### src/rtl/dma_frame_packer_pkg.sv
// Shared types and CRC helper for the DMA frame packer.
// Frame layout: sync, length, payload, CRC-8 (poly 0x07).
package dma_frame_packer_pkg;

  typedef enum logic [2:0] {
    IDLE,
    SYNC,
    LEN,
    PAYLOAD,
    CRC,
    ABORT,
    DRAIN
  } state_t;

  localparam logic [7:0] CRC8_POLY = 8'h07;

  // MSB-first byte update, no reflection, no final XOR
  function automatic logic [7:0] crc8(
    input logic [7:0] crc,
    input logic [7:0] data
  );
    logic [7:0] c;
    c = crc ^ data;
    for (int i = 0; i < 8; i++) begin
      if (c[7])
        c = {c[6:0], 1'b0} ^ CRC8_POLY;
      else
        c = {c[6:0], 1'b0};
    end
    return c;
  endfunction

endpackage

### src/rtl/dma_frame_packer_if.sv
// Framed byte stream with valid/ready handshake.
// Master drives data and markers, slave drives ready.
interface dma_frame_packer_if;

  logic [7:0] o_frame_data;
  logic       o_frame_valid;
  logic       o_frame_sof;
  logic       o_frame_eof;
  logic       i_frame_ready;

  modport master (
    output o_frame_data,
    output o_frame_valid,
    output o_frame_sof,
    output o_frame_eof,
    input  i_frame_ready
  );

  modport slave (
    input  o_frame_data,
    input  o_frame_valid,
    input  o_frame_sof,
    input  o_frame_eof,
    output i_frame_ready
  );

endinterface

### src/rtl/dma_frame_packer_sync_byte_fifo.sv
// Single-clock first-word fall-through byte FIFO.
// Pointers carry an extra wrap bit to tell full from empty.
module sync_byte_fifo #(
  parameter int DEPTH = 16
) (
  input  logic       CLK,
  input  logic       RESET,
  input  logic       push,
  input  logic [7:0] push_data,
  input  logic       pop,
  input  logic       flush,
  output logic [7:0] head,
  output logic       full,
  output logic       empty
);

  localparam int AW = $clog2(DEPTH);

  logic [7:0]  mem [DEPTH];
  logic [AW:0] wr_ptr;
  logic [AW:0] rd_ptr;
  logic        do_push;
  logic        do_pop;

  assign empty = (wr_ptr == rd_ptr);
  assign full  = (wr_ptr[AW] != rd_ptr[AW]) &&
                 (wr_ptr[AW-1:0] == rd_ptr[AW-1:0]);

  assign do_push = push && !full;
  assign do_pop  = pop && !empty;

  assign head = mem[rd_ptr[AW-1:0]];

  always_ff @(posedge CLK or posedge RESET) begin
    if (RESET) begin
      wr_ptr <= '0;
      rd_ptr <= '0;
    end else if (flush) begin
      wr_ptr <= '0;
      rd_ptr <= '0;
    end else begin
      if (do_push)
        wr_ptr <= wr_ptr + 1'b1;
      if (do_pop)
        rd_ptr <= rd_ptr + 1'b1;
    end
  end

  // Storage needs no reset; pointers define what is valid
  always_ff @(posedge CLK) begin
    if (do_push && !flush)
      mem[wr_ptr[AW-1:0]] <= push_data;
  end

endmodule

### src/rtl/dma_frame_packer.sv
// Wraps one DMA read's byte stream into sync/len/payload/CRC frames.
// Overflow aborts the frame with an inverted CRC and drains the input.
module dma_frame_packer
  import dma_frame_packer_pkg::*;
#(
  parameter int         DEPTH     = 16,
  parameter logic [7:0] SYNC_BYTE = 8'hA5
) (
  input  logic                      CLK,
  input  logic                      RESET,
  input  logic                      i_Read_Request,
  input  logic [5:0]                i_RCC_BUFFER_LENGTH,
  input  logic [7:0]                i_serialized_output,
  input  logic                      i_serialized_output_valid,
  dma_frame_packer_if.master        frm,
  output logic                      o_busy,
  output logic                      o_frame_done,
  output logic                      o_overflow
);

  state_t     state;
  state_t     state_nx;

  logic [7:0] n_len;
  logic [7:0] crc;
  logic [7:0] in_cnt;
  logic [7:0] out_cnt;
  logic       ovf;
  logic       done_q;

  logic       start;
  logic       take;
  logic       push;
  logic       drop;
  logic       pop;
  logic       flush;
  logic       beat;

  logic [7:0] head;
  logic       fifo_full;
  logic       fifo_empty;

  assign start = i_Read_Request && (state == IDLE);
  assign beat  = frm.o_frame_valid && frm.i_frame_ready;

  assign take  = i_serialized_output_valid &&
                 (state != IDLE) && (in_cnt < n_len);
  assign push  = take && (state != DRAIN) && !fifo_full;
  assign drop  = take && (state != DRAIN) && fifo_full;

  assign pop   = (state == PAYLOAD) && !ovf && beat;
  assign flush = (state == ABORT);

  sync_byte_fifo #(
    .DEPTH (DEPTH)
  ) u_fifo (
    .CLK       (CLK),
    .RESET     (RESET),
    .push      (push),
    .push_data (i_serialized_output),
    .pop       (pop),
    .flush     (flush),
    .head      (head),
    .full      (fifo_full),
    .empty     (fifo_empty)
  );

  always_ff @(posedge CLK or posedge RESET) begin
    if (RESET)
      state <= IDLE;
    else
      state <= state_nx;
  end

  always_comb begin
    state_nx = state;
    unique case (state)
      IDLE: begin
        if (i_Read_Request)
          state_nx = SYNC;
      end
      SYNC: begin
        if (beat)
          state_nx = LEN;
      end
      LEN: begin
        if (beat)
          state_nx = (n_len == 8'd0) ? CRC : PAYLOAD;
      end
      PAYLOAD: begin
        if (ovf)
          state_nx = ABORT;
        else if (beat && (out_cnt + 8'd1 == n_len))
          state_nx = CRC;
      end
      CRC: begin
        if (beat)
          state_nx = IDLE;
      end
      ABORT: begin
        if (beat)
          state_nx = DRAIN;
      end
      DRAIN: begin
        if (in_cnt == n_len)
          state_nx = IDLE;
      end
      default: state_nx = IDLE;
    endcase
  end

  // A pending payload beat is withdrawn as soon as overflow is seen
  always_comb begin
    frm.o_frame_valid = 1'b0;
    frm.o_frame_data  = 8'h00;
    frm.o_frame_sof   = 1'b0;
    frm.o_frame_eof   = 1'b0;
    unique case (state)
      SYNC: begin
        frm.o_frame_valid = 1'b1;
        frm.o_frame_data  = SYNC_BYTE;
        frm.o_frame_sof   = 1'b1;
      end
      LEN: begin
        frm.o_frame_valid = 1'b1;
        frm.o_frame_data  = n_len;
      end
      PAYLOAD: begin
        frm.o_frame_valid = !ovf && !fifo_empty;
        frm.o_frame_data  = ovf ? 8'h00 : head;
      end
      CRC: begin
        frm.o_frame_valid = 1'b1;
        frm.o_frame_data  = crc;
        frm.o_frame_eof   = 1'b1;
      end
      ABORT: begin
        frm.o_frame_valid = 1'b1;
        frm.o_frame_data  = ~crc;
        frm.o_frame_eof   = 1'b1;
      end
      default: ;
    endcase
  end

  always_ff @(posedge CLK or posedge RESET) begin
    if (RESET) begin
      n_len   <= 8'd0;
      crc     <= 8'd0;
      in_cnt  <= 8'd0;
      out_cnt <= 8'd0;
      ovf     <= 1'b0;
      done_q  <= 1'b0;
    end else begin
      done_q <= (state == CRC) && beat;
      if (start) begin
        n_len   <= {i_RCC_BUFFER_LENGTH, 2'b00};
        crc     <= 8'd0;
        in_cnt  <= 8'd0;
        out_cnt <= 8'd0;
        ovf     <= 1'b0;
      end else begin
        if (take)
          in_cnt <= in_cnt + 8'd1;
        if (drop)
          ovf <= 1'b1;
        if ((state == LEN) && beat)
          crc <= crc8(crc, n_len);
        if (pop) begin
          crc     <= crc8(crc, head);
          out_cnt <= out_cnt + 8'd1;
        end
      end
    end
  end

  assign o_busy       = (state != IDLE);
  assign o_frame_done = done_q;
  assign o_overflow   = ovf;

endmodule
### src/flat_wrapper.sv
// flat-port wrapper written by rule: the top's interface ports become plain ports
module dma_frame_packer_flat import dma_frame_packer_pkg::*;
#(
  parameter int         DEPTH     = 16,
  parameter logic [7:0] SYNC_BYTE = 8'hA5
)
  (CLK, RESET, i_Read_Request, i_RCC_BUFFER_LENGTH, i_serialized_output, i_serialized_output_valid, o_busy, o_frame_done, o_overflow, frm_o_frame_data, frm_o_frame_valid, frm_o_frame_sof, frm_o_frame_eof, frm_i_frame_ready);
  dma_frame_packer_if frm_i ();
  input  logic CLK;
  input  logic RESET;
  input  logic i_Read_Request;
  input  logic [5:0] i_RCC_BUFFER_LENGTH;
  input  logic [7:0] i_serialized_output;
  input  logic i_serialized_output_valid;
  output logic o_busy;
  output logic o_frame_done;
  output logic o_overflow;
  output wire logic [$bits(frm_i.o_frame_data)-1:0] frm_o_frame_data;
  output wire logic [$bits(frm_i.o_frame_valid)-1:0] frm_o_frame_valid;
  output wire logic [$bits(frm_i.o_frame_sof)-1:0] frm_o_frame_sof;
  output wire logic [$bits(frm_i.o_frame_eof)-1:0] frm_o_frame_eof;
  input wire logic [$bits(frm_i.i_frame_ready)-1:0] frm_i_frame_ready;
  assign frm_o_frame_data = frm_i.o_frame_data;
  assign frm_o_frame_valid = frm_i.o_frame_valid;
  assign frm_o_frame_sof = frm_i.o_frame_sof;
  assign frm_o_frame_eof = frm_i.o_frame_eof;
  assign frm_i.i_frame_ready = frm_i_frame_ready;
  dma_frame_packer #(.DEPTH(DEPTH), .SYNC_BYTE(SYNC_BYTE)) u_core (.CLK(CLK), .RESET(RESET), .i_Read_Request(i_Read_Request), .i_RCC_BUFFER_LENGTH(i_RCC_BUFFER_LENGTH), .i_serialized_output(i_serialized_output), .i_serialized_output_valid(i_serialized_output_valid), .frm(frm_i), .o_busy(o_busy), .o_frame_done(o_frame_done), .o_overflow(o_overflow));
endmodule
### config.mk
export PLATFORM = asap7
export DESIGN_NAME = dma_frame_packer_flat
export DESIGN_NICKNAME = d
export VERILOG_FILES = /design/src/rtl/dma_frame_packer_pkg.sv /design/src/rtl/dma_frame_packer_if.sv /design/src/rtl/dma_frame_packer_sync_byte_fifo.sv /design/src/rtl/dma_frame_packer.sv /design/src/flat_wrapper.sv
export SDC_FILE = /design/constraint.sdc
export NUM_CORES = 1
export LEC_CHECK = 0
export BUFFER_PORTS_ARGS = -buffer_cell BUFx2_ASAP7_75t_R
export CORE_MARGIN = 1.2
export CORE_UTILIZATION = 30
export CORNER = WC
export DETAILED_ROUTE_END_ITERATION = 16
export GPL_ROUTABILITY_DRIVEN = 0
export REMOVE_ABC_BUFFERS = 1
export SYNTH_ARGS = -nofsm -noshare
export SYNTH_HDL_FRONTEND = slang
export SYNTH_SLANG_ARGS = --single-unit
### constraint.sdc
# times in ps, capacitances in fF
create_clock -name CLK -period 1103 [get_ports CLK]
set_clock_uncertainty 20 [all_clocks]
set_input_delay 55.15 -clock CLK [delete_from_list [all_inputs] [get_ports CLK]]
set_output_delay 55.15 -clock CLK [all_outputs]
set_load 2 [all_outputs]
# ---- After elaboration in Yosys (flattened, before gate mapping)
# Memories as Yosys holds them, arrays and structs flattened.
# Index checks and enable logic that the tools add are counted.
dict set report classes {
  n_eq_ne 19
  order_cmp 1
  reduce_logical 33
  bitwise_logic 19
  n_mux 74
  n_addsub 4
}
# op count
set ops {}
lappend ops {{two-way mux 8 bit} 36}
lappend ops {{two-way mux 3 bit} 25}
lappend ops {{inverter 3 bit} 16}
lappend ops {{one-hot mux 8 bit (5 select lines)} 1}
lappend ops {{one-hot mux 3 bit (7 select lines)} 1}
lappend ops {{two-way mux 5 bit} 4}
lappend ops {{logical AND 1 bit} 17}
lappend ops {{adder 8 x 1 -> 8 bit, second input constant} 2}
lappend ops {{equality test 8 bit} 2}
lappend ops {{XOR 8 bit} 2}
lappend ops {{adder 5 x 1 -> 5 bit, second input constant} 2}
lappend ops {{inequality test 2 x 1 -> 1 bit, second input constant} 5}
lappend ops {{nonzero test 2 bit} 5}
lappend ops {{equality test 3 bit, second input constant} 3}
lappend ops {{zero test 8 bit} 1}
lappend ops {{less-than comparator 8 bit} 1}
lappend ops {{inverter 8 bit} 1}
lappend ops {{AND reduction 7 bit} 1}
lappend ops {{equality test 3 x 2 -> 1 bit, second input constant} 2}
lappend ops {{two-way mux 1 bit} 6}
lappend ops {{nonzero test 3 bit} 2}
lappend ops {{equality test 5 bit} 1}
lappend ops {{equality test 4 bit} 1}
lappend ops {{zero test 1 bit} 4}
lappend ops {{9 further kinds} 9}
dict set report word_totals {
  ram_bits 128
  elab_cells 160
  mem_count 1
  ff_bits 45
  output_inout_bits 14
  input_bits 19
}
# memory depth width rd rd_ports_with_merged_regs wr line
set memory_table {}
lappend memory_table {u_core.u_fifo.mem 16 8 1 0 1 dma_frame_packer_sync_byte_fifo.sv:19} ;# logic [7:0] mem [DEPTH];

# ---- Logic depth before layout (Yosys ltp)
# Gate-level depths: netlist (run 1).
dict set report logic_depth {
  depth_word 37
  depth_mapped 13
  depth_no_buf 9
}

# ---- Hierarchy
# A second synthesis (run 1) with hierarchy kept.
dict set report hier_totals {
  cells_unflattened 1171
  hier_area_um2 148.060
}
# mod instances seq_area_each_um2 cells_each area_per_inst_um2
set by_module_without_submodules {}
lappend by_module_without_submodules {sync_byte_fifo 1 41.116 850 103.999}
lappend by_module_without_submodules {dma_frame_packer 1 13.268 321 44.061}

# ---- Least setup slack after synthesis (run 1)
# OpenSTA, ideal clock, no wires.
dict set report synth_timing {
  path_type {register -> register}
  start {register u_core.u_fifo.rd_ptr[0]}
  end {register u_core.crc[4]}
  setup_time_ps 34.7
  setup_slack_ps 514.7
  stages_incl_launch_ff 12
  arrival_time_ps 533.6
  required_ps 1048.3
  cell_sequence {DFFASRHQNx1 -> BUFx12f -> BUFx12f -> BUFx2 -> OA211x2 -> OR3x1 -> AND3x1 -> NOR2x1 -> XNOR2x2 -> XNOR2x2 -> XNOR2x1 -> AO21x1}
}
dict set report synth_between {
  elab_chain_cells 23
}
# item line
set synth_lines {}
lappend synth_lines {{start: declaration} dma_frame_packer_sync_byte_fifo.sv:21} ;# logic [AW:0] rd_ptr;
lappend synth_lines {{start signal: assignment} dma_frame_packer_sync_byte_fifo.sv:45} ;# rd_ptr <= rd_ptr + 1'b1;
lappend synth_lines {{memory (16 x 8 bit)} n/a}
lappend synth_lines {{XOR 8 bit} dma_frame_packer_pkg.sv:23} ;# c = crc ^ data;
lappend synth_lines {{two-way mux 8 bit} dma_frame_packer.sv:169} ;# if (pop) begin
lappend synth_lines {{two-way mux 8 bit} dma_frame_packer.sv:156} ;# if (start) begin
lappend synth_lines {{two-way mux 8 bit} dma_frame_packer.sv:169}
lappend synth_lines {{two-way mux 8 bit} dma_frame_packer.sv:156}
lappend synth_lines {{two-way mux 8 bit} dma_frame_packer.sv:169}
lappend synth_lines {{two-way mux 8 bit} dma_frame_packer.sv:156}
lappend synth_lines {{[7 not listed]} n/a}
lappend synth_lines {{inverter 3 bit (no line)} n/a}
lappend synth_lines {{two-way mux 3 bit} dma_frame_packer_pkg.sv:25} ;# if (c[7])
lappend synth_lines {{two-way mux 8 bit} dma_frame_packer.sv:169}
lappend synth_lines {{two-way mux 8 bit} dma_frame_packer.sv:156}
lappend synth_lines {{two-way mux 8 bit} dma_frame_packer.sv:169}
lappend synth_lines {{two-way mux 8 bit} dma_frame_packer.sv:156}
lappend synth_lines {{two-way mux 8 bit} dma_frame_packer.sv:169}
lappend synth_lines {{two-way mux 8 bit} dma_frame_packer.sv:156}
lappend synth_lines {{end signal: assignment} dma_frame_packer.sv:168} ;# crc <= crc8(crc, n_len);
lappend synth_lines {{end signal: assignment} dma_frame_packer.sv:170} ;# crc <= crc8(crc, head);
lappend synth_lines {{end: declaration} dma_frame_packer.sv:25} ;# logic [7:0] crc;
# Several ways; a longest one is shown, not always the timed one. The select of a mux whose other input is x is not followed.
# A chain may end at the register's enable or synchronous reset.

# ---- Final worst setup path (run 1)
dict set report layout_timing {
  start {register u_core.u_fifo.rd_ptr[1]}
  end {output port frm_o_frame_data[3]}
}
dict set report layout_between {
  elab_chain_cells 3
}
# item line
set layout_lines {}
lappend layout_lines {{memory (16 x 8 bit)} n/a}
lappend layout_lines {{two-way mux 8 bit} dma_frame_packer.sv:130} ;# frm.o_frame_data = ovf ? 8'h00 : head;
lappend layout_lines {{one-hot mux 8 bit (5 select lines)} dma_frame_packer.sv:118} ;# unique case (state)
lappend layout_lines {{end: declaration} flat_wrapper.sv:18} ;# output wire logic [$bits(frm_i.o_frame_data)-1:0] frm_o_frame_data;
# Every way passes these cells.

==> run metrics, run 1 <==
Max VDD drop just under 0.003 V; Post-Synthesis Cell Area around 140 um2; largest net degree at the start of global routing 90; failing checks negative hold slack; fraction of registers with async set/reset 26.0%; internal power 680 uW; synth warn 1; wire length on M2 approximately 1300 um; hold crit path type in2async; first-pass GRT wire length 4500 um; post-synthesis compound-gate area fraction 20.4%; GRT overflow 0; clock latency at the later pin of the worst-skew pair ~130 ps; first drt pass iteration count 4; xor-xnor portion of the synthesized cell area just under 9%; placed cell area 143 um2; Placement Rows 80; worst setup margin 321 ps; crit path launch type flop; vias per cell approximately 7.3; smallest hold slack -0.855 ps; vias in the first global route ~8.1k; Max Cap Viol 0; post-layout min period approximately 800 ps; via count approximately 9.4k; Layout Nets 1136; CTS tree done; RSZ-0062 raised after global routing false; Root Buffer BUFx8; pre-CTS setup slack about 350 ps; Chip Height 24.2 um; DR WL M4 between 200 and 250 um; residual DRC count 0; gr usage total 6.02%; Avg Inst Size Synth about 0.13 um2; power density over the cells between 6000 and 7000 nW/um2; sequential area share after synthesis approximately two fifths; Worst Reg2Reg Path Length in Cells 9; top-count cell post-synth AO21x1; combinational family with the most area after synthesis simple AND/OR/NAND/NOR gates; Crit Path Max Fanout 75; core area between 400 and 500 um2; crit path capture type output port; total routed wirelength ~2900 um; post-synth top area cell DFFHQNx1; # setup viols final 0; CTS buffer count 17; critical path required time between 1000 and 1500 ps; Post-Syn Instances approximately 1.1k; leakage around 1600 nW; Area Growth Syn to Fin 7.37%; synth top area cells DFFHQNx1 (26%), DFFASRHQNx1 (12%), AO21x1 (8.7%); post-route ant nets 0; I/O pin cnt 33; area share of and/or/nand/nor cells after synthesis 23.3%; top cells by count, synth AO21x1 (142), NOR2x1 (137), DFFHQNx1 (128); Worst EP arrival a little over 700 ps; r2r setup slk between 300 and 400 ps; clock-pin slew on the worst setup and hold paths ~21 ps; most common flop cell mapped by yosys DFFHQNx1; Reg-to-Reg Start u_core.u_fifo.rd_ptr[3]; Final period util 70.9%; flops & latches, synth approximately 170; post-synth cell types 41; ANT cells 0; routed len/inst around 2.3 um; endpoints failing hold 5; switching pwr around 380 uW; post-synth top area share a little over a quarter; max_slew headroom ~17%; Comb power frac roughly 53%; fmax 1.28 GHz; fin. max-slew vios 0; routed wl M3 1360 um; Adder-Cell Fraction of Synth Area 0%; Post-DP HPWL approximately 2000 um; Flop pwr share 31.7%; status complete, but fails checks; area of the die slightly below 600 um2; crit path kind reg2out; layout cell share with drive strength beyond 1 a little over a quarter; die width 24.2 um; Worst Tran Pin Value about 260 ps; H-tree levels 4; worst reg2reg endpoint u_core.crc[2]; Port-buffer cells 32; Clock Power Share 15.8%; Clock Sinks about 170; DRT iter0 DRCs 308; clk buf depth 2; setup_tns 0 ps; Net Sw Frac about 36%; Design Area, Final roughly 150 um2; Starting Density a little over 30%
-- worst max path at each step --
stage                                        from                   to  slack, ps  cells past startpoint
after global placement    u_core.u_fifo.rd_ptr[0]        u_core.crc[2]        361                     10
after detailed placement  u_core.u_fifo.rd_ptr[0]        u_core.crc[2]        353                     10
after global routing      u_core.u_fifo.rd_ptr[1]  frm_o_frame_data[5]        297                      8
after floorplan           u_core.u_fifo.rd_ptr[0]        u_core.crc[2]         13                      9
final                     u_core.u_fifo.rd_ptr[1]  frm_o_frame_data[3]        321                      7
after CTS                 u_core.u_fifo.rd_ptr[0]  frm_o_frame_data[5]        275                      9
-- worst max-delay path, stage by stage (launching register included) --
cell         delay, ps
DFFASRHQNx1        105
BUFx5               95
OA211x2            105
OR3x1               49
AND3x1              28
AO21x1              61
AO222x2             80
BUFx2               37
-- registers in the layout, summed over array words and instances (netlist names) --
name / flops
u_core.crc: 8
u_core.u_fifo.mem: 128
u_core.u_fifo.rd_ptr: 5
u_core.state: 3
u_core.in_cnt: 8
u_core.o_frame_done: 1
u_core.n_len: 6
u_core.out_cnt: 8
u_core.u_fifo.wr_ptr: 5
u_core.o_overflow: 1
-- per-layer routing --
layer  part of all wire (%)  GRT usage, %
M7                     0.17             0
M6                        0             0
M5                      1.3          1.13
M4                      8.2          1.51
M3                       47          11.2
M2                       44          15.6
-- repair_timing --
| action | 4_1_cts | 5_1_grt |
|---|---|---|
| hold endpoints to repair | 154 | 0 |
| resized for setup | 0 | 0 |
| hold buffers | 20 | 0 |
| setup buffers | 0 | 0 |
-- power groups by stage --
stage / combinational (mW) / sequential, mW / clock, mW
2_1_floorplan: 0.477 / 0.348 / 0
3_3_place_gp: 0.550 / 0.341 / 0
3_5_place_dp: 0.553 / 0.340 / 0
6_report: 0.558 / 0.336 / 0.168
5_1_grt: 0.585 / 0.341 / 0.175
4_1_cts: 0.556 / 0.337 / 0.170
-- cell type report --
type	instances	area, um2
repair buffers	60	4.83
inverters	100	4.40
multi-input cells	720	74.9
well taps	160	4.67
fillers	2141	317
clock inverters	10	1.97
flip-flops and latches	173	54.4
tie cells	45	1.97
clock buffers	21	6.27
-- through the flow --
stage / instances / utilization [%] / total power [mW] / hold WS (ps)
2_1_floorplan: 1038 / - / 0.825 / 36.8
3_3_place_gp: 1237 / 30.5 / 0.891 / 76.2
3_5_place_dp: 1237 / 30.5 / 0.893 / 76.1
4_1_cts: 1288 / 32.5 / 1.06 / 0.696
5_1_grt: 1289 / 32.6 / 1.10 / 1.46
6_report: 1289 / 32.6 / 1.06 / -0.855
-- cell usage in the layout (no fill, tap or decap), types with 5 or more instances in the layout --
cell         count
OAI21x1         15
XOR2x2          11
TIEHIx1         45
XNOR2x2         48
NAND2x1         97
BUFx2           57
AO21x1         142
OR2x2            9
AND2x2          19
OA211x2         70
DFFHQNx1       128
DFFASRHQNx1     45
NOR2x1         137
OR3x1           31
AND4x2           8
AO32x1           7
AND4x1           5
BUFx16f         16
AND3x1          35
AO222x2          5
AND5x2           6
OA21x2          28
OR4x1            7
INVx1           98
XNOR2x1         16
-- logic make-up after synthesis --
kind of cell / after synthesis
flip-flops: 173
AND/OR/NAND/NOR: 360
other: 1
buffers and inverters: 181
XOR/XNOR: 76
AO/OA/AOI/OAI: 284
Power figures use the tool's default switching activity.
==> inputs of run 2 (changes only) <==
- clock period: 1103 -> 737 ps (I/O delays scaled with it)
==> run 2 against run 1 <==
- count of clock-buffer cells in the layout unchanged
- core utilization up 0.93 points
- worst setup slack worse by 310 ps
- critical endpoint is now frm_o_frame_data[4]
- the flow now finishes without violations
==> run metrics, run 2 (same netlist as run 1, synthesis figures left out) <==
CTS buffer count 17 (unchanged); most frequent cells in the layout AO21x1 (142), NOR2x1 (137), DFFHQNx1 (128); crit-path cells BUFx8 > OA211x2 > OR3x1 > AND3x1 > NOR2x1 > INVx1 > AO222x2 > BUFx2; Starting Density 30.4% (unchanged); Final period util a little over nine tenths; die width 24.2 um (unchanged); crit path launch type flop; crit path buf inv count 3 (+1); max reg flops 128 (unchanged); crit path capture type output port; CTS tree done; routed len/inst 2.28 um (+0.93%); RSZ-0062 raised after global routing false; worst setup margin 10.1 ps (-311 ps); Layout Nets 1174 (+3.3%); Max VDD drop 0.00448 V (+53%); residual DRC count 0 (unchanged); Crit path largest cell delay 108 ps (+3 ps); post-layout min period around 730 ps; H-tree levels 4 (unchanged); leakage 1630 nW (+3.9%); critical path required time 680 ps (-348 ps); layout cell share with drive strength beyond 1 29.6% (+2.4 points); Final Non-Filler Cells 1328 (+3.0%); area of the die 587 um2 (unchanged); Max Cap Viol 0 (unchanged); Design Area, Final 158 um2 (+2.8%); Area Growth Syn to Fin 10.4%; Chip Height 24.2 um (unchanged); Worst path top cell family by delay compound AO/OA/AOI/OAI gates; Util after Layout 33.6% (+0.93 points); Clock Sinks 173 (unchanged); pre-CTS setup slack 79.2 ps (-273 ps); DRT iter0 DRCs 181 (-41%); gr usage total 6.19% (+0.16 points); Worst Tran Pin Value 250 ps (-14.0 ps); via count 9543 (+1.7%); total routed wirelength 3030 um (+4.0%); wire length on M2 1300 um (+2.0%); I/O pin cnt 33 (unchanged); vias in the first global route 8365 (+2.7%); power density over the cells 10300 nW/um2 (+48%); Root Buffer BUFx8; GRT overflow 0 (unchanged); largest net degree at the start of global routing 77 (-14%); clk buf depth 2 (unchanged); Crit Path Max Fanout 51 (-32%); placed cell count 1254 (+1.4%); routed wl M3 1450 um (+7.1%); clock latency at the later pin of the worst-skew pair 121 ps (-4 ps); Worst EP arrival 670 ps (-37 ps); core area 470 um2 (unchanged); first-pass GRT wire length 4590 um (+2.1%); vias per cell 7.19 (-1.3%); Placement Rows 80 (unchanged); status finished clean; Post-DP HPWL 1990 um (+1.4%); hold crit path type in2async; DR WL M4 249 um (+4.6%); post-route ant nets 0 (unchanged); crit path kind reg2out; fmax approximately 1.4 GHz; endpoints failing hold 0 (-5); ANT cells 0 (unchanged); # setup viols final 0 (unchanged); Critical-path top delay cell DFFASRHQNx1; placed cell area 145 um2 (+0.95%); Port-buffer cells 32 (unchanged); first drt pass iteration count 4 (unchanged); fillers 2074 (-3.1%); fin. max-slew vios 0 (unchanged); max_slew headroom 21.8% (+4.4 points); commonest non-fill, non-tap cell in the layout AO21x1; clock-pin slew on the worst setup and hold paths 23 ps (+2 ps)
==> run 2: worst min-delay path: cells and delay by family <==
family   cells  cell delay, ps
buf+inv      4             146
==> run 2: area by class of cell <==
type                    count  area (um2)  share of cell area, %
inverters                 100        4.40                   2.79
repair buffers             98        7.45                   4.72
multi-input cells         720        74.9                   47.5
clock buffers              21        6.82                   4.33
flip-flops and latches    173        54.4                   34.5
well taps                 160        4.67                   2.96
tie cells                  45        1.97                   1.25
clock inverters            11        3.15                   2.00
==> run 2: layer usage <==
metal / vias up / part of all wire [%] / track usage, %
M3: 455 / 48 / 12.0
M7: - / 0 / 0
M2: 5381 / 43 / 15.7
M1: 3680 / - / -
M4: 27 / 8.2 / 1.57
M6: 0 / 0 / 0
M5: 0 / 0.82 / 0.908
==> run 2: metrics by stage <==
step / power (mW) / setup TNS, ps / hold slack, ps
floorplan: 1.23 / -44739 / 18.5
global placement: 1.33 / 0 / 52.9
detailed placement: 1.34 / 0 / 53.7
CTS: 1.62 / 0 / 1.09
global route: 1.67 / 0 / 3.17
finish: 1.62 / 0 / 2.14
==> run 2: final timing paths <==
check	from	slack (ps)	depth (start not counted)	end
max reg2reg	u_core.u_fifo.rd_ptr[0]	57	10	u_core.crc[2]
min reg2reg	u_core.u_fifo.mem[0][2]	82	2	u_core.u_fifo.mem[0][2]
max	u_core.u_fifo.rd_ptr[0]	10	8	frm_o_frame_data[4]
max in group asynchronous	RESET	514	5	u_core.u_fifo.rd_ptr[4]
min	RESET	2	4	u_core.u_fifo.wr_ptr[1]
min in group CLK	i_serialized_output[2]	5	4	u_core.u_fifo.mem[7][2]
==> run 2: where the power goes <==
group          switching, mW  internal, mW  leakage (nW)
clock                  0.109         0.168           177
sequential            0.0921         0.396           508
combinational          0.378         0.473           949
total                  0.579          1.04          1630
==> run 2: repair_timing <==
action                                 4_1_cts  5_1_grt
setup buffers                                0        0
gates resized for setup                      0        4
setup endpoints to repair                    0        3
endpoints found under the hold margin      167        8
hold buffers                                39        3
==> inputs of run 3 (changes only) <==
- CORE_UTILIZATION: 30 -> 45
==> run 3 against run 2 <==
- sequential cell count stayed put
- clock power down 21%
- combinational power is 2% higher
- total power down 2.8%
- non-clock buffer count grew 17
- critical path depth decreased by 1
- worst hold slack improved by 7.3 ps
- sequential power about the same
- count of clock-buffer cells in the layout is the same
- maximum frequency is 1.1% higher
- die area down 30%
- core utilization is 17 points higher
- critical endpoint is now frm_o_frame_data[3]
==> run metrics, run 3 (same netlist as run 1, synthesis figures left out) <==
status finished clean; GRT overflow 0 (unchanged); fin. max-slew vios 0 (unchanged); power density over the cells 10100 nW/um2 (-1.8%); Placement Rows 65 (-19%); hold crit path type in2reg; residual DRC count 0 (unchanged); critical path required time 680 ps (about the same); CTS buffer count 17 (unchanged); most frequent cells in the layout AO21x1 (142), NOR2x1 (136), DFFHQNx1 (128); Comb power frac 54.9% (+2.3 points); H-tree levels 4 (unchanged); Max Cap Viol 0 (unchanged); leakage 1620 nW (-1.2%); via count 9593 (+0.52%); max_slew headroom 25.6% (+3.7 points); routed wl M3 1540 um (+5.8%); Post-DP HPWL 1980 um (-0.65%); Net Sw Frac 36.4% (+0.61 points); Crit Path Max Fanout 38 (-25%); worst hold start i_serialized_output[5]; switching pwr 572 uW (-1.2%); # setup viols final 0 (unchanged); FF/Latch Area 54.4 um2 (unchanged); commonest non-fill, non-tap cell in the layout AO21x1; largest net degree at the start of global routing 77 (unchanged); total routed wirelength 3040 um (+0.33%); crit path capture type output port; post-layout min period 719 ps (-7.81 ps); endpoints failing hold 0 (unchanged); clk buf depth 2 (unchanged); DRT iter0 DRCs 252 (+39%); ANT cells 0 (unchanged); core area 312 um2 (-34%); Flop pwr share 31.0% (+0.8 points); DR WL M4 214 um (-14%); Reg-to-Reg Start u_core.n_len[7]; post-route ant nets 0 (unchanged); vias in the first global route 8365 (unchanged); layout cell share with drive strength beyond 1 30.8% (+1.2 points); Chip Height 20.2 um (-17%); Clock Power Share 14.1% (-3.1 points); Layout Nets 1191 (+1.4%); first drt pass iteration count 4 (unchanged); area of the die 409 um2 (-30%); Util after Layout 50.1% (+17 points); Final period util 97.6% (-1.1 points); max reg flops 128 (unchanged); clock-pin slew on the worst setup and hold paths 30 ps (+7 ps); crit path launch u_core.u_fifo.rd_ptr[1]; wire length on M2 1250 um (-3.8%); fillers 1593 (-23%); I/O pin cnt 33 (unchanged); RSZ-0062 raised after global routing false; crit path launch type flop; total power 1.57 mW (-2.8%); gr usage total 8.75% (+2.6 points); DR top layer M5; internal power 999 uW (-3.7%); Worst EP arrival 662 ps (-8 ps); first-pass GRT wire length 4510 um (-1.7%); routed len/inst 2.31 um (+1.3%); setup_tns 0 ps (unchanged); Area Growth Syn to Fin 9.27%; Starting Density 45.8% (+15 points); vias per cell 7.30 (+1.5%); Clock Sinks 173 (unchanged); Max VDD drop 0.00301 V (-33%); Worst Tran Pin Value 238 ps (-12.0 ps); Root Buffer BUFx4; Port-buffer cells 32 (unchanged); crit path kind reg2out; CTS tree done; die width 20.2 um (-17%); area of the multi-input gates 75.0 um2 (about the same); clock latency at the later pin of the worst-skew pair 131 ps (+10 ps); fmax 1.39 GHz (+1.1%)
run 3: cell count changes in the layout (fill, tap and decap cells not counted), sizes merged:
cell / previous run / this run
CKINVDC: 9 / 7
BUF: 119 / 136
INV: 102 / 104
run 3: worst max-delay path, stage by stage (launching register included):
cell         delay [ps]
DFFASRHQNx1         121
BUFx12               74
OA211x2              70
OR3x1                48
AND3x1               31
AO21x1               62
AO222x2              76
BUFx2                36
run 3: layout make-up:
type / instances / share of cell area [%]
clock buffer: 21 / 3.13
clock inverter: 11 / 1.77
inverter: 100 / 2.84
multi-input combinational: 720 / 48.0
sequential: 173 / 34.8
tap: 130 / 2.43
tie: 45 / 1.26
timing repair buffer: 115 / 5.72
run 3: path summary, 6_finish.rpt:
path                                           endpoint  slack, ps  cells past startpoint
worst max-delay path                frm_o_frame_data[3]         18                      7
worst min-delay path            u_core.u_fifo.mem[8][5]          9                      4
worst max register to register  u_core.u_fifo.mem[5][5]         78                     10
worst min register to register  u_core.u_fifo.mem[0][4]         82                      2
max in group asynchronous                 u_core.crc[6]        596                      6
min in group asynchronous              u_core.in_cnt[2]         21                      6
run 3: repair_timing:
| item | CTS | global route |
|---|---|---|
| hold buffers | 53 | 0 |
| setup buffers | 0 | 1 |
| hold endpoints to repair | 163 | 0 |
| setup endpoints to repair | 3 | 3 |
| cloned | 0 | 2 |
| gates resized for setup | 3 | 11 |
run 3: power groups by stage:
stage	Clock [mW]	Combinational, mW	Sequential, mW
2_1_floorplan	0	0.714	0.520
3_3_place_gp	0	0.839	0.495
3_5_place_dp	0	0.840	0.494
4_1_cts	0.223	0.854	0.488
5_1_grt	0.230	0.902	0.494
6_report	0.221	0.864	0.488
run 3: routing by layer:
layer	up-vias	GRT usage [%]
M1	3713	-
M2	5410	20.4
M3	437	18.4
M4	33	2.00
M5	0	1.51
M6	0	0
M7	-	0
run 3: metrics by stage:
stage	instances	setup WS (ps)	cell area, um2	hold slack [ps]
after floorplan	1038	-353	136	18.5
after global placement	1227	72.6	144	52.9
after detailed placement	1227	69.8	144	54.6
after CTS	1312	7.15	155	9.82
after global routing	1315	6.58	156	4.98
final	1315	18.0	156	9.45
